==> config.mk <==
export PLATFORM = ihp-sg13g2
export DESIGN_NAME = multicycle_control_fsm
export DESIGN_NICKNAME = d
export VERILOG_FILES = /design/src/rtl/core_pkg.sv /design/src/rtl/multicycle_control_fsm_cond_check.sv /design/src/rtl/multicycle_control_fsm.sv
export SDC_FILE = /design/constraint.sdc
export NUM_CORES = 1
export LEC_CHECK = 0
export BUFFER_PORTS_ARGS = -buffer_cell sg13g2_buf_2
export CAP_MARGIN = 20
export CORE_AREA = 30 30 93 96
export DETAILED_ROUTE_END_ITERATION = 16
export DIE_AREA = 0 0 123 126
export PLACE_DENSITY_LB_ADDON = 0.15
export SLEW_MARGIN = 20
export SYNTH_ARGS = -nofsm -noshare
export SYNTH_HDL_FRONTEND = slang
export SYNTH_SLANG_ARGS = --single-unit
export TNS_END_PERCENT = 5
==> constraint.sdc <==
create_clock -name clk -period 0.9 [get_ports clk]
set_input_delay 0.09 -clock clk [delete_from_list [all_inputs] [get_ports clk]]
set_output_delay 0.09 -clock clk [all_outputs]
set_load 0.02 [all_outputs]
==> src/rtl/core_pkg.sv <==
// Shared control-path types for the multi-cycle core: FSM states, instruction
// field encodings and write-back select codes.
package core_pkg;

    typedef enum logic [3:0] {
        RESET_S  = 4'd0,
        FETCH    = 4'd1,
        DECODE   = 4'd2,
        EXEC_DP  = 4'd3,
        ALU_WB   = 4'd4,
        MEM_ADDR = 4'd5,
        MEM_RD   = 4'd6,
        MEM_WB   = 4'd7,
        MEM_WR   = 4'd8,
        BRANCH   = 4'd9
    } state_t;

    typedef enum logic [1:0] {
        OP_DATA    = 2'b00,
        OP_MEM     = 2'b01,
        OP_BRANCH  = 2'b10,
        OP_ILLEGAL = 2'b11
    } op_type_t;

    typedef enum logic [3:0] {
        COND_EQ = 4'b0000, COND_NE = 4'b0001, COND_CS = 4'b0010, COND_CC = 4'b0011,
        COND_MI = 4'b0100, COND_PL = 4'b0101, COND_VS = 4'b0110, COND_VC = 4'b0111,
        COND_HI = 4'b1000, COND_LS = 4'b1001, COND_GE = 4'b1010, COND_LT = 4'b1011,
        COND_GT = 4'b1100, COND_LE = 4'b1101, COND_AL = 4'b1110, COND_NV = 4'b1111
    } cond_t;

    localparam logic [3:0] OPC_TST = 4'b1000;
    localparam logic [3:0] OPC_TEQ = 4'b1001;
    localparam logic [3:0] OPC_CMP = 4'b1010;
    localparam logic [3:0] OPC_CMN = 4'b1011;

    localparam logic [1:0] WB_ALU = 2'b00;
    localparam logic [1:0] WB_MEM = 2'b01;
    localparam logic [1:0] WB_PC  = 2'b10;

    // Compare-class opcodes only update flags and never write a register.
    function automatic logic isCompare(input logic [3:0] opc);
        return (opc == OPC_TST) || (opc == OPC_TEQ) || (opc == OPC_CMP) || (opc == OPC_CMN);
    endfunction

endpackage

==> src/rtl/multicycle_control_fsm_cond_check.sv <==
// Combinational evaluation of the 4-bit condition field against NZCV flags.
module cond_check
    import core_pkg::*;
(
    input  logic [3:0] cond,
    input  logic [3:0] flags,
    output logic       pass
);

    logic n, z, c, v;
    assign {n, z, c, v} = flags;

    always_comb begin
        pass = 1'b0;
        case (cond_t'(cond))
            COND_EQ: pass = z;
            COND_NE: pass = !z;
            COND_CS: pass = c;
            COND_CC: pass = !c;
            COND_MI: pass = n;
            COND_PL: pass = !n;
            COND_VS: pass = v;
            COND_VC: pass = !v;
            COND_HI: pass = c && !z;
            COND_LS: pass = !c || z;
            COND_GE: pass = (n == v);
            COND_LT: pass = (n != v);
            COND_GT: pass = !z && (n == v);
            COND_LE: pass = z || (n != v);
            COND_AL: pass = 1'b1;
            default: pass = 1'b0;
        endcase
    end

endmodule

==> src/rtl/multicycle_control_fsm.sv <==
// Multi-cycle fetch/decode/execute/memory/writeback sequencer for the core.
// Define PERF_COUNTERS_EN to add the cycle_count / instr_retired counters.
module multicycle_control_fsm
    import core_pkg::*;
#(
    parameter int         CNT_W  = 32,
    parameter logic [3:0] LR_IDX = 4'd14
) (
    input  logic        clk,
    input  logic        rst,
    input  logic [31:0] instruction,
    input  logic [3:0]  flags,
    input  logic        mem_ready,
    output logic        mem_req,
    output logic        mem_we,
    output logic        addr_sel,
    output logic        ir_write,
    output logic        pc_write,
    output logic        pc_src,
    output logic        reg_write,
    output logic        rd_sel,
    output logic [1:0]  wb_sel,
    output logic        alu_src_imm,
    output logic        flags_write,
    output logic        illegal
`ifdef PERF_COUNTERS_EN
    ,
    output logic [CNT_W-1:0] cycle_count,
    output logic [CNT_W-1:0] instr_retired
`endif
);

    // The link register index is consumed by the datapath's rd mux.
    if (LR_IDX == 4'd15) begin : gBadLrIdx
        $error("LR_IDX must not alias the PC");
    end
    if (CNT_W < 1) begin : gBadCntW
        $error("CNT_W must be at least 1");
    end

    state_t     state, nextState;
    logic       condPass;
    op_type_t   opType;
    logic [3:0] opCode;
    logic       unusedOk;

    assign opType   = op_type_t'(instruction[27:26]);
    assign opCode   = instruction[24:21];
    assign unusedOk = ^instruction[19:0];

    cond_check uCondCheck (
        .cond  (instruction[31:28]),
        .flags (flags),
        .pass  (condPass)
    );

    // NOTE: sequential state uses non-blocking assignments so every flop samples pre-edge values.
    always_ff @(posedge clk) begin
        if (rst) state <= RESET_S;
        else     state <= nextState;
    end

    always_comb begin
        nextState = state;
        case (state)
            RESET_S:  nextState = FETCH;
            FETCH:    if (mem_ready) nextState = DECODE;
            DECODE: begin
                if (!condPass) nextState = FETCH;
                else begin
                    case (opType)
                        OP_DATA:   nextState = EXEC_DP;
                        OP_MEM:    nextState = MEM_ADDR;
                        OP_BRANCH: nextState = BRANCH;
                        default:   nextState = FETCH;
                    endcase
                end
            end
            EXEC_DP:  nextState = ALU_WB;
            ALU_WB:   nextState = FETCH;
            MEM_ADDR: nextState = instruction[20] ? MEM_RD : MEM_WR;
            MEM_RD:   if (mem_ready) nextState = MEM_WB;
            MEM_WB:   nextState = FETCH;
            MEM_WR:   if (mem_ready) nextState = FETCH;
            BRANCH:   nextState = FETCH;
            default:  nextState = RESET_S;
        endcase
    end

    // NOTE: every output gets a default before the case so no latch is inferred.
    always_comb begin
        mem_req     = 1'b0;
        mem_we      = 1'b0;
        addr_sel    = 1'b0;
        ir_write    = 1'b0;
        pc_write    = 1'b0;
        pc_src      = 1'b0;
        reg_write   = 1'b0;
        rd_sel      = 1'b0;
        wb_sel      = WB_ALU;
        alu_src_imm = 1'b0;
        flags_write = 1'b0;
        illegal     = 1'b0;
        // Reset masks the current state so an aborted access issues no writes.
        if (!rst) begin
            case (state)
                FETCH: begin
                    mem_req  = 1'b1;
                    ir_write = mem_ready;
                    pc_write = mem_ready;
                end
                DECODE:  illegal = condPass && (opType == OP_ILLEGAL);
                EXEC_DP: alu_src_imm = instruction[25];
                ALU_WB: begin
                    reg_write   = !isCompare(opCode);
                    flags_write = instruction[20] || isCompare(opCode);
                end
                MEM_ADDR: alu_src_imm = !instruction[25];
                MEM_RD: begin
                    mem_req  = 1'b1;
                    addr_sel = 1'b1;
                end
                MEM_WB: begin
                    reg_write = 1'b1;
                    wb_sel    = WB_MEM;
                end
                MEM_WR: begin
                    mem_req  = 1'b1;
                    mem_we   = 1'b1;
                    addr_sel = 1'b1;
                end
                BRANCH: begin
                    pc_write = 1'b1;
                    pc_src   = 1'b1;
                    if (instruction[24]) begin
                        reg_write = 1'b1;
                        rd_sel    = 1'b1;
                        wb_sel    = WB_PC;
                    end
                end
                default: ;
            endcase
        end
    end

`ifdef PERF_COUNTERS_EN
    logic retire;
    assign retire = (nextState == FETCH) &&
                    (state inside {DECODE, ALU_WB, MEM_WB, MEM_WR, BRANCH});

    always_ff @(posedge clk) begin
        if (rst) begin
            cycle_count   <= '0;
            instr_retired <= '0;
        end else begin
            cycle_count <= cycle_count + 1'b1;
            if (retire) instr_retired <= instr_retired + 1'b1;
        end
    end
`endif

endmodule

==> ihp-sg13g2_excerpts/config.mk <==
# Some lines of ihp-sg13g2/config.mk
# A value set with ?= is a default, which the design's own settings replace.
export DONT_USE_CELLS += \
sg13g2_lgcp_1 \
sg13g2_sighold \
sg13g2_slgcp_1 \
sg13g2_dfrbp_2
export IO_PLACER_V ?= Metal2
export IO_PLACER_H ?= Metal3
export MIN_ROUTING_LAYER    ?= Metal2
export MAX_ROUTING_LAYER    ?= Metal5
==> ihp-sg13g2_excerpts/tech.lef <==
# Some lines of ihp-sg13g2/lef/sg13g2_tech.lef
LAYER Metal1
  TYPE ROUTING ;
  DIRECTION HORIZONTAL ;
  PITCH 0.42 ;
  WIDTH 0.16 ;
END Metal1
LAYER Metal2
  TYPE ROUTING ;
  DIRECTION VERTICAL ;
  PITCH 0.48 ;
  WIDTH 0.20 ;
END Metal2
LAYER Metal3
  TYPE ROUTING ;
  DIRECTION HORIZONTAL ;
  PITCH 0.42 ;
  WIDTH 0.20 ;
END Metal3
LAYER Metal4
  TYPE ROUTING ;
  DIRECTION VERTICAL ;
  PITCH 0.48 ;
  WIDTH 0.20 ;
END Metal4
LAYER Metal5
  TYPE ROUTING ;
  DIRECTION HORIZONTAL ;
  PITCH 0.42 ;
  WIDTH 0.20 ;
END Metal5
# Some lines of ihp-sg13g2/lef/sg13g2_stdcell.lef
SITE CoreSite
  CLASS CORE ;
  SIZE 0.48 BY 3.78 ;
END CoreSite
==> ihp-sg13g2_excerpts/setRC.tcl <==
# Some lines of ihp-sg13g2/setRC.tcl
# kohm/um and pF/um, for estimates until the routed wires are extracted.
set_layer_rc -layer Metal2 -resistance 2.53519E-03 -capacitance 1.69121E-04
set_layer_rc -layer Metal3 -resistance 1.54329E-03 -capacitance 1.82832E-04
set_layer_rc -layer Metal4 -resistance 6.31424E-04 -capacitance 1.66454E-04
set_layer_rc -layer Metal5 -resistance 6.84051E-04 -capacitance 8.57431E-05
set_wire_rc -signal -resistance 2.07259E-03 -capacitance 1.73072E-04
set_wire_rc -clock -resistance 2.48603E-03 -capacitance 1.44812E-04
==> ihp-sg13g2_excerpts/cells.lib <==
/* Parts of the Liberty data used for synthesis and timing (excerpt, values as in the source).
   Cells: for some kinds of gate, the type with the most total area after synthesis of the first
   run. Some cells of the worst setup path after layout of the first run are included. Some of that
   path's arcs have their delay table, with only the index points near the path's slews and loads.
   Everything else is left out. */
/* ihp-sg13g2/lib/sg13g2_stdcell_typ_1p20V_25C.lib */
library (sg13g2_stdcell_typ_1p20V_25C) {
  delay_model : table_lookup;
  capacitive_load_unit (1,pf);
  leakage_power_unit : "1pW";
  time_unit : "1ns";
  voltage_unit : "1V";
  nom_temperature : 25;
  nom_voltage : 1.2;
  operating_conditions (sg13g2_stdcell_typ_1p20V_25C) {
    process : 1;
    temperature : 25;
    voltage : 1.2;
  }
  lu_table_template (TIMING_DELAY_7x7ds1) {
    variable_1 : input_net_transition;
    variable_2 : total_output_net_capacitance;
  }
  cell (sg13g2_a21oi_1) {
    area : 9.072;
    cell_leakage_power : 114.477;
    pin (Y) {
      direction : "output";
      function : "!((A1*A2)+B1)";
      max_capacitance : 0.3;
    }
    pin (A1) {
      direction : "input";
      capacitance : 0.00301392;
    }
    pin (A2) {
      direction : "input";
      capacitance : 0.00304949;
    }
    pin (B1) {
      direction : "input";
      capacitance : 0.00287829;
    }
  }
  cell (sg13g2_buf_4) {
    area : 14.5152;
    pin (X) {
      direction : "output";
      function : "A";
      max_capacitance : 1.2;
      timing () {
        related_pin : "A";
        timing_sense : positive_unate;
        timing_type : combinational;
        cell_fall (TIMING_DELAY_7x7ds1) {
          index_1 ("0.0186, 0.0966");
          index_2 ("0.001, 0.0936");
          values ( \
            "0.0624446, 0.126646", \
            "0.0998451, 0.165055" \
          );
        }
      }
    }
    pin (A) {
      direction : "input";
      capacitance : 0.00370215;
    }
  }
  cell (sg13g2_dfrbpq_1) {
    area : 48.9888;
    cell_leakage_power : 510.516;
    pin (Q) {
      direction : "output";
      function : "IQ";
      max_capacitance : 0.3;
      timing () {
        related_pin : "CLK";
        timing_sense : non_unate;
        timing_type : rising_edge;
        cell_fall (TIMING_DELAY_7x7ds1) {
          index_1 ("0.0186, 0.0966");
          index_2 ("0.001, 0.0234, 0.039");
          values ( \
            "0.154285, 0.209118, 0.243731", \
            "0.191894, 0.246853, 0.281603" \
          );
        }
      }
    }
    pin (CLK) {
      direction : "input";
      capacitance : 0.00276968;
    }
    pin (D) {
      direction : "input";
      capacitance : 0.00141962;
    }
    pin (RESET_B) {
      direction : "input";
      capacitance : 0.00508666;
    }
    ff (IQ,IQN) {
      clear : "RESET_B'";
      clocked_on : "CLK";
      next_state : "D";
    }
  }
  cell (sg13g2_inv_1) {
    area : 5.4432;
    cell_leakage_power : 63.0032;
    pin (Y) {
      direction : "output";
      function : "!(A)";
      max_capacitance : 0.3;
    }
    pin (A) {
      direction : "input";
      capacitance : 0.00286745;
    }
  }
  cell (sg13g2_nand2b_2) {
    area : 14.5152;
    pin (Y) {
      direction : "output";
      function : "!(!A_N*B)";
      max_capacitance : 0.6;
      timing () {
        related_pin : "A_N";
        timing_sense : positive_unate;
        timing_type : combinational;
        cell_fall (TIMING_DELAY_7x7ds1) {
          index_1 ("0.0186, 0.0966");
          index_2 ("0.001, 0.0468, 0.078");
          values ( \
            "0.0842136, 0.188233, 0.254974", \
            "0.122387, 0.226631, 0.293458" \
          );
        }
      }
    }
    pin (A_N) {
      direction : "input";
      capacitance : 0.00219968;
    }
    pin (B) {
      direction : "input";
      capacitance : 0.00561566;
    }
  }
  cell (sg13g2_nor2_1) {
    area : 7.2576;
    cell_leakage_power : 82.9235;
    pin (Y) {
      direction : "output";
      function : "!(A+B)";
      max_capacitance : 0.3;
    }
    pin (A) {
      direction : "input";
      capacitance : 0.00304068;
    }
    pin (B) {
      direction : "input";
      capacitance : 0.00291906;
    }
  }
  cell (sg13g2_nor3_2) {
    area : 16.3296;
    pin (Y) {
      direction : "output";
      function : "!(A+B+C)";
      max_capacitance : 0.6;
      timing () {
        related_pin : "B";
        timing_sense : negative_unate;
        timing_type : combinational;
        cell_rise (TIMING_DELAY_7x7ds1) {
          index_1 ("0.0186, 0.0966, 0.174");
          index_2 ("0.001, 0.0468");
          values ( \
            "0.0646975, 0.269395", \
            "0.0892436, 0.298488", \
            "0.103805, 0.324675" \
          );
        }
      }
    }
    pin (A) {
      direction : "input";
      capacitance : 0.00575969;
    }
    pin (B) {
      direction : "input";
      capacitance : 0.0057518;
    }
    pin (C) {
      direction : "input";
      capacitance : 0.00557185;
    }
  }
  cell (sg13g2_o21ai_1) {
    area : 9.072;
    cell_leakage_power : 126.64;
    pin (Y) {
      direction : "output";
      function : "!((A1+A2)*B1)";
      max_capacitance : 0.3;
    }
    pin (A1) {
      direction : "input";
      capacitance : 0.00337155;
    }
    pin (A2) {
      direction : "input";
      capacitance : 0.0033406;
    }
    pin (B1) {
      direction : "input";
      capacitance : 0.00320963;
    }
  }
  cell (sg13g2_or2_1) {
    area : 9.072;
    pin (X) {
      direction : "output";
      function : "(A+B)";
      max_capacitance : 0.3;
      timing () {
        related_pin : "A";
        timing_sense : positive_unate;
        timing_type : combinational;
        cell_rise (TIMING_DELAY_7x7ds1) {
          index_1 ("0.0186, 0.0966");
          index_2 ("0.001, 0.0234");
          values ( \
            "0.0563667, 0.122341", \
            "0.0935304, 0.160028" \
          );
        }
      }
    }
    pin (A) {
      direction : "input";
      capacitance : 0.00246875;
    }
    pin (B) {
      direction : "input";
      capacitance : 0.00229712;
    }
  }
  cell (sg13g2_or3_1) {
    area : 12.7008;
    pin (X) {
      direction : "output";
      function : "(A+B+C)";
      max_capacitance : 0.3;
      timing () {
        related_pin : "C";
        timing_sense : positive_unate;
        timing_type : combinational;
        cell_fall (TIMING_DELAY_7x7ds1) {
          index_1 ("0.0186, 0.0966, 0.174");
          index_2 ("0.001, 0.0234, 0.039");
          values ( \
            "0.11264, 0.18736, 0.225768", \
            "0.141305, 0.216676, 0.254781", \
            "0.164365, 0.241043, 0.27962" \
          );
        }
      }
    }
    pin (A) {
      direction : "input";
      capacitance : 0.00259423;
    }
    pin (B) {
      direction : "input";
      capacitance : 0.00252763;
    }
    pin (C) {
      direction : "input";
      capacitance : 0.00240308;
    }
  }
}
== Word-level counts from Yosys, hierarchy flattened ==
Cells that the tools add are included.

* Register bits: 4
* Input port bits: 39
* Output and inout port bits: 13
* Logic and storage cells: 92

* Eq/ne operators: 35
* Muxes and demuxes: 34
* Reduce and logical (&&, ||, !) cells: 22

{| class="wikitable"
|+ Operator list
! kind !! count
|-
| $eq A4 B4 Y1 const B || 13
|-
| $eq A4 B3 Y1 const B || 8
|-
| $pmux W4 S7 || 1
|-
| $mux W1 || 20
|-
| $mux W4 || 5
|-
| $eq A4 B2 Y1 const B || 4
|-
| $pmux W1 S15 || 1
|-
| $pmux W4 S3 || 1
|-
| $eq A4 B1 Y1 const B || 2
|-
| $logic_not A4 Y1 || 2
|-
| $logic_not A1 Y1 || 6
|-
| $logic_or A1 B1 Y1 || 6
|-
| $ne A2 B2 Y1 const B || 3
|-
| $eq A2 B2 Y1 const B || 2
|-
| $mux W2 || 2
|-
| $pmux W1 S2 || 2
|-
| $pmux W2 S2 || 1
|-
| $reduce_or A4 Y1 || 1
|-
| $logic_and A1 B1 Y1 || 3
|-
| $pmux W1 S3 || 1
|-
| $reduce_and A3 Y1 || 1
|-
| $reduce_or A3 Y1 || 1
|-
| $eq A2 B1 Y1 const B || 1
|-
| $logic_not A2 Y1 || 1
|-
| 3 further kinds || 3
|}

== Longest topological paths before layout ==
Gate-level depths: netlist of the first run.

* Depth in word-level cells: 7
* Gate-level depth with buffers: 7
* Depth with buffers taken out: 6

== By module ==
From an unflattened synthesis of the first run, not the netlist that was laid out.

* Cell total of the unflattened synthesis: 91
* Area, all modules: 1085.0 um^2

{| class="wikitable"
|+ By module, submodules not included
! module !! instances !! cells an instance !! area an instance (um^2) !! sequential area each (um^2)
|-
| multicycle_control_fsm || 1 || 77 || 947.1 || 196.0
|-
| cond_check || 1 || 14 || 137.9 || 0.0
|}

== Worst setup path after synthesis of the first run ==
OpenSTA, ideal clock, no wires.

* Path kind: reg-to-output
* From: register state[0]
* To: output reg_write
* Data arrival time: 1.075 ns
* Data required time: 0.810 ns
* Slack: -0.265 ns
* Cell stages (with the launch flop): 6
* Path buffers: 1
* Cells stage by stage: dfrbpq_1 > buf_2 > nand2b_1 > nor3_1 > and2_1 > or2_1

* Word-level cells in the longest chain between the ends: 3
* Elaborated cells on any way between the ends: 5
* Classes of those cells: 3 x eq/ne; 2 x mux

{| class="wikitable"
|+ Ends and longest elaborated chain
! what !! RTL line !! source
|-
| from (decl) || multicycle_control_fsm.sv:41 || <nowiki>state_t state, nextState;</nowiki>
|-
| from (signal assigned) || multicycle_control_fsm.sv:60 || <nowiki>else state <= nextState;</nowiki>
|-
| $eq A4 B4 Y1 or $eq A4 B3 Y1 (tied branches) || multicycle_control_fsm.sv:106 || <nowiki>case (state)</nowiki>
|-
| $pmux W1 S3 (*) || multicycle_control_fsm.sv:106 ||
|-
| $mux W1 (*) || multicycle_control_fsm.sv:105 || <nowiki>if (!rst) begin</nowiki>
|-
| to (decl) || multicycle_control_fsm.sv:20 || <nowiki>output logic reg_write,</nowiki>
|}

Mark *: on every way between the ends. The rest lies on a longest branch, timed or not.

== Final worst setup path of the first run ==
* From: register state[1]
* To: output pc_write

* Word-level cells in the longest chain between the ends: 3
* Elaborated cells on any way between the ends: 4
* Classes of those cells: 2 x eq/ne; 2 x mux

{| class="wikitable"
|+ Ends and longest elaborated chain
! what !! RTL line !! source
|-
| $eq A4 B4 Y1 or $eq A4 B1 Y1 (tied branches) || multicycle_control_fsm.sv:106 ||
|-
| $pmux W1 S2 (*) || multicycle_control_fsm.sv:106 ||
|-
| $mux W1 (*) || multicycle_control_fsm.sv:105 ||
|-
| to (decl) || multicycle_control_fsm.sv:18 || <nowiki>output logic pc_write,</nowiki>
|}

Marks and branches as above.

== The excerpt's cells in the synthesized netlist of the first run ==
{| class="wikitable"
|+ Cells by type
! cell !! count !! area (um^2)
|-
| dfrbpq_1 || 4 || 196.0
|-
| nor2_1 || 14 || 101.6
|-
| a21oi_1 || 11 || 99.8
|-
| o21ai_1 || 11 || 99.8
|-
| inv_1 || 8 || 43.5
|-
| or2_1 || 3 || 27.2
|-
| or3_1 || 2 || 25.4
|-
| types not in the excerpt (21) || 53 || 580.5
|-
| all cells || 106 || 1173.8
|}

== Slew, load and delay along the final worst setup path of the first run ==
With extracted wires. A load is pins plus wire; the timer also models wire resistance, so a delay can differ from the table's value at that load.

* Path kind: reg-to-output
* Clock arrival at the launching flip-flop: 0.1333 ns

{| class="wikitable"
|+ Arcs
! cell !! timing arc !! transitions !! wire delay to the input (ns) !! slew at the input (ns) !! load capacitance (pF) !! arc delay (ns)
|-
| dfrbpq_1 || CLK->Q || rise->fall || 0.0000 || 0.0293 || 0.0074 || 0.1752
|-
| buf_4 || A->X || fall->fall || 0.0000 || 0.0319 || 0.0355 || 0.0924
|-
| nand2b_2 || A_N->Y || fall->fall || 0.0006 || 0.0407 || 0.0134 || 0.1233
|-
| or3_1 || C->X || fall->fall || 0.0000 || 0.0534 || 0.0147 || 0.1712
|-
| nor3_2 || B->Y || fall->rise || 0.0002 || 0.0694 || 0.0074 || 0.1098
|-
| or2_1 || A->X || rise->rise || 0.0001 || 0.0850 || 0.0111 || 0.1178
|-
| buf_8 || A->X || rise->rise || 0.0001 || 0.0548 || 0.0253 || 0.0829
|}

* Data arrival time: 1.0074 ns
* Data required time: 0.8100 ns
* Slack: -0.1974 ns

==> results of run 1 <==
-- metrics by stage --
step	utilization, %	instance area (µm²)
6_report	45.5	1830
3_5_place_dp	41.9	1680
4_1_cts	44.4	1780
5_1_grt	45.5	1830
2_1_floorplan	-	1230
3_3_place_gp	41.9	1680
-- kinds of logic after synthesis --
group,Yosys count,share of synthesized area (%)
muxes,2,4.79
buffers and inverters,15,9.89
AOI/OAI and AO/OA,26,21.0
other,1,0.618
xor gates and xnor gates,3,3.71
DFF,4,16.7
and+or+nand+nor,55,43.3
-- cell usage after synthesis, types with 3 or more instances --
master     n  area, µm²
nor2_1    14        102
a21oi_1   11       99.8
o21ai_1   11       99.8
nor3_1     9       81.6
inv_1      8       43.5
nor2b_1    7       63.5
dfrbpq_1   4        196
nand2b_1   4       36.3
nor4_1     4       43.5
buf_1      3       21.8
buf_2      3       27.2
nand2_1    3       21.8
or2_1      3       27.2
xnor2_1    3       43.5
-- area by class of cell --
cell class / instances / share of cell area [%]
Tie cell: 4 / 1.59
Inverter: 8 / 2.39
Timing Repair Buffer: 69 / 34.2
Sequential cell: 4 / 11.0
Multi-Input combinational cell: 86 / 49.3
Clock buffer: 3 / 1.49
-- where the power goes --
| part | internal (mW) | switching (mW) |
|---|---|---|
| sequential | 0.263 | 0.00925 |
| combinational | 0.172 | 0.161 |
| clock | 0.0649 | 0.0438 |
| total | 0.501 | 0.214 |
-- worst max path at each step --
stage	startpoint	to	slack (ns)
after detailed placement	flags[3]	illegal	-0.14
final	state[1]	pc_write	-0.20
after CTS	state[1]	pc_write	-0.18
after floorplan	state[1]	alu_src_imm	-0.09
after global routing	state[1]	pc_write	-0.27
after global placement	flags[3]	illegal	-0.12
-- repair_timing --
item / in CTS / in global routing
resized for setup: 10 / 7
endpoints found under the setup margin: 17 / 17
pin swaps: 7 / 4
setup buffers: 1 / 3
-- layer usage --
| layer | global-route usage, % | routed length [µm] | up-vias |
|---|---|---|---|
| Metal2 | 8.04 | 2030 | 376 |
| Metal5 | 0 | 0 | - |
| Metal3 | 4.93 | 1600 | 4 |
| Metal4 | 0 | 17 | 0 |
| Metal1 | - | - | 503 |
-- worst register-to-register path, stage delays in order (launching register included) --
cell	delay [ns]
dfrbpq_1	0.18
buf_4	0.11
nand2b_2	0.10
buf_1	0.07
buf_1	0.06
buf_2	0.07
a21oi_1	0.06
nor4_1	0.20
==> impl_metrics.ini, run 1 <==
[synth]
syn_inst = 106
synth-seq-cells = 4
netlist_area_um2 = 1170
syn_area_per_cell_um2 = 11.1
synth.yosys.seq_area_share_pct = 16.7
ys.flop_type = dfrbpq_1
synth_warnings = 1
ys_types = 28

[global_route]
grt_pass1_vias = 876
antenna_found_initial = 0
grt_use_total_pct = 3.14
grt_max_degree = 9
grt_pass1_wl_um = 5620
overflow = 0

[timing]
drv_fanout = 0
finClkSkew_ns = 0.000961
maxSlewHeadroom_pct = 92.8
hold_viol = 0
setup_violations = 16
worstMarginPinSlew_ns = 0.180
rsz0062_at_grt = true
postLayoutSetupSlackWorst_ns = -0.197
period_minus_slack_ns = 1.10
fmax_ghz = 0.911
fin_setup_tns_ns = -1.53
finalCritPeriodShare_pct = 122
whs_ns = 0.178
drv_slew = 0

[hold_path]
hold-path-cell-count = 4
hold_start = instruction[27]
holdPathEnd = state[1]
hold_class = in -> reg

[power]
powerDensity_nw_per_um2 = 391
vdd_drop_max_uv = 2620
leakage_nw = 140
power.total_uw = 715

[clock_network]
cts_buffer_depth = 2
clk_latency_ns = 0.13
htreeDepth = 1
cts.clk_slew.worst_paths_ns = 0.03
root_buffer = buf_2
cts_buffers = 3
cts_num_sinks = 4
cts_tree = built
postCtsHoldBufs = 0

[setup_path]
rrSetupSlack_ns = -0.12
cp-end-kind = output port
max_stage_delay_ns = 0.18
reg2regPathDepth = 7
rr_startpoint = state[1]
required_ns = 0.81
critical_path_buf_inv_count = 2
critPathKind = reg -> out
critPathTopFamily = simple AND/OR/NAND/NOR gates
cp_data_arrival_time_ns = 1.01
cp_slowest_cell = dfrbpq_1
worstSetupStartpointType = flop
r2r-end = state[0]
cp_max_fo = 7
critical_path.cell_chain = buf_4 -> nand2b_2 -> or3_1 -> nor3_2 -> or2_1 -> buf_8
cp.depth = 6

[run_status]
outcome = finished with violations
violations = negative setup slack

[final_layout]
final_cell_mix = buf_2, buf_1, a21oi_1, nor2_1, o21ai_1
regArea_um2 = 201
largest_register_ffs = 4
nFillCells = 289
final_common_cell = buf_2
drive_above_1_share_pct = 32.8
top_regs = state (4)
largest_register = state
syn_to_final_growth_pct = 55.5
antenna_cells = 0
fin_nets = 215
multi_input_area_um2 = 900
final_cell_count_no_fill = 174

[placement]
dp_slack_ns = -0.145
place_inst = 167
dpl.hpwl_um = 3130
gp_congestion = 0.533
io_buffers = 29

[routing]
vias = 883
drtAntennaViolNets = 0
firstDrtPassIters = 3
wl_um = 3640
drt_iter0_drc = 42
remaining_drc_errors = 0
vias_per_cell = 5.07
wl_per_cell_um = 20.9

[die]
die_h_um = 126
tap_cells = 0
row_count = 17
start_util_pct = 29.3
core_um2 = 4010
pin_count = 52
die_w_um = 123
dieArea_um2 = 15500

[flow_run]
cap_violations = 0
Note: power is estimated with default switching activity, not from simulation.
==> inputs of run 2 (changes only) <==
--- a/config.mk
+++ b/config.mk
@@ -11,6 +11,7 @@
 export DETAILED_ROUTE_END_ITERATION = 16
 export DIE_AREA = 0 0 123 126
 export PLACE_DENSITY_LB_ADDON = 0.15
+export REMOVE_ABC_BUFFERS = 1
 export SLEW_MARGIN = 20
 export SYNTH_ARGS = -nofsm -noshare
 export SYNTH_HDL_FRONTEND = slang
==> run 2 against run 1 <==
Net effect:
- the run still ends with negative setup slack unresolved
- count of clock-buffer cells in the layout unchanged
- non-clock buffer count is 7 lower
- cell count down 4.0%
- largest cell class unchanged
- critical endpoint unchanged
- largest power group unchanged
==> impl_metrics.ini, run 2 (same netlist as run 1, synthesis figures left out) <==
[hold_path]
hold_start = instruction[27]
hold_class = in -> reg

[final_layout]
drive_above_1_share_pct = 34.7
fin_nets = 208
largest_register = state
antenna_cells = 0
final_cell_count_no_fill = 167
nFillCells = 291
utilization_pct = 44.1
largest_register_ffs = 4
final_common_cell = buf_2
final_cell_mix = buf_2, buf_1, nor2_1
top_regs = state (4)
syn_to_final_growth_pct = 50.5

[timing]
finalCritPeriodShare_pct = 120
fin_setup_tns_ns = -1.64
period_minus_slack_ns = 1.08
setup_violations = 16
finClkSkew_ns = 0.000837
whs_ns = 0.181
maxSlewHeadroom_pct = 94.0
postLayoutSetupSlackWorst_ns = -0.176
rsz0062_at_grt = true
fmax_ghz = 0.930
hold_viol = 0
worstMarginPinSlew_ns = 0.150
drv_fanout = 0
drv_slew = 0

[routing]
remaining_drc_errors = 0
drtAntennaViolNets = 0
wl_per_cell_um = 21.2
wl_metal2_um = 2020
vias_per_cell = 5.12
wl_um = 3540
vias = 855
wl_metal3_um = 1510
metal4_length_um = 9
drt_iter0_drc = 19
firstDrtPassIters = 4

[setup_path]
cp-end-kind = output port
critPathKind = reg -> out
worstSetupStartpointType = flop
cp_max_fo = 5
required_ns = 0.81
cp-startpoint = state[1]
rr_startpoint = state[0]
cp_data_arrival_time_ns = 0.99

[global_route]
overflow = 0
grt_use_total_pct = 3.16
antenna_found_initial = 0
grt_max_degree = 9
grt_pass1_vias = 908
grt_pass1_wl_um = 5640

[run_status]
violations = negative setup slack
outcome = finished with violations

[clock_network]
cts_setup_buffers = 0
cts_buffers = 3
cts_num_sinks = 4
cts.clk_slew.worst_paths_ns = 0.03
cts_tree = built
htreeDepth = 1
clk_latency_ns = 0.13
cts_buffer_depth = 2
root_buffer = buf_2

[flow_run]
cap_violations = 0

[power]
power_switching_uw = 212
seqPwrFrac_pct = 39.4
netSwitchingFraction_pct = 30.8
pwr-share-comb_pct = 45.1
leakage_nw = 143
powerDensity_nw_per_um2 = 389
intPower_uw = 476
clockPowerShare_pct = 15.5
vdd_drop_max_uv = 1400

[die]
row_count = 17
pin_count = 52
die_w_um = 123
tap_cells = 0
core_um2 = 4010
start_util_pct = 29.3
dieArea_um2 = 15500
die_h_um = 126

[placement]
dpl.hpwl_um = 3000
place_inst = 164
io_buffers = 29
gp_congestion = 0.507
dp_slack_ns = -0.153
[run 2: area by class of cell]
cell class                 instances  area (µm²)  area share [%]
multi-input combinational         86         934            52.9
tie                                4        29.0            1.64
timing repair buffer              62         533            30.2
inverter                           8        45.4            2.57
clock buffer                       3        27.2            1.54
sequential                         4         198            11.2
[run 2: layer usage]
metal,global-route usage (%),up-vias,part of all wire [%]
Metal5,0,-,0
Metal1,-,485,-
Metal2,7.95,366,57
Metal3,5.04,4,43
Metal4,0,0,0.25
[run 2: power by group through the flow]
stage	Clock, mW	Sequential, mW	Combinational [mW]
6_report	0.107	0.271	0.310
5_1_grt	0.127	0.273	0.343
4_1_cts	0.112	0.270	0.294
3_5_place_dp	0	0.270	0.283
3_3_place_gp	0	0.271	0.280
2_1_floorplan	0	0.287	0.134
[run 2: worst paths after layout]
path,slack [ns],endpoint,depth (start not counted)
min reg2reg,0.45,state[0],3
max,-0.18,pc_write,6
min,0.18,state[1],4
max reg2reg,-0.05,state[3],6
[run 2: metrics by stage]
stage / power, mW / area [µm²]
2_1_floorplan: 0.421 / 1120
3_3_place_gp: 0.550 / 1650
3_5_place_dp: 0.553 / 1650
4_1_cts: 0.676 / 1710
5_1_grt: 0.743 / 1770
6_report: 0.688 / 1770
[run 2: what timing repair did]
| action | CTS | global route |
|---|---|---|
| endpoints found under the hold margin | 0 | 0 |
| endpoints found under the setup margin | 16 | 17 |
| pin swaps | 5 | 1 |
| resized for setup | 10 | 10 |
| hold buffers | 0 | 0 |
[run 2: worst max-delay path, cell delays in order, from the launching register on]
cell and delay (ns):
dfrbpq_1 0.18, buf_2 0.09, nand2b_2 0.14, or3_1 0.18, nor3_2 0.08, or2_1 0.09, buf_2 0.09
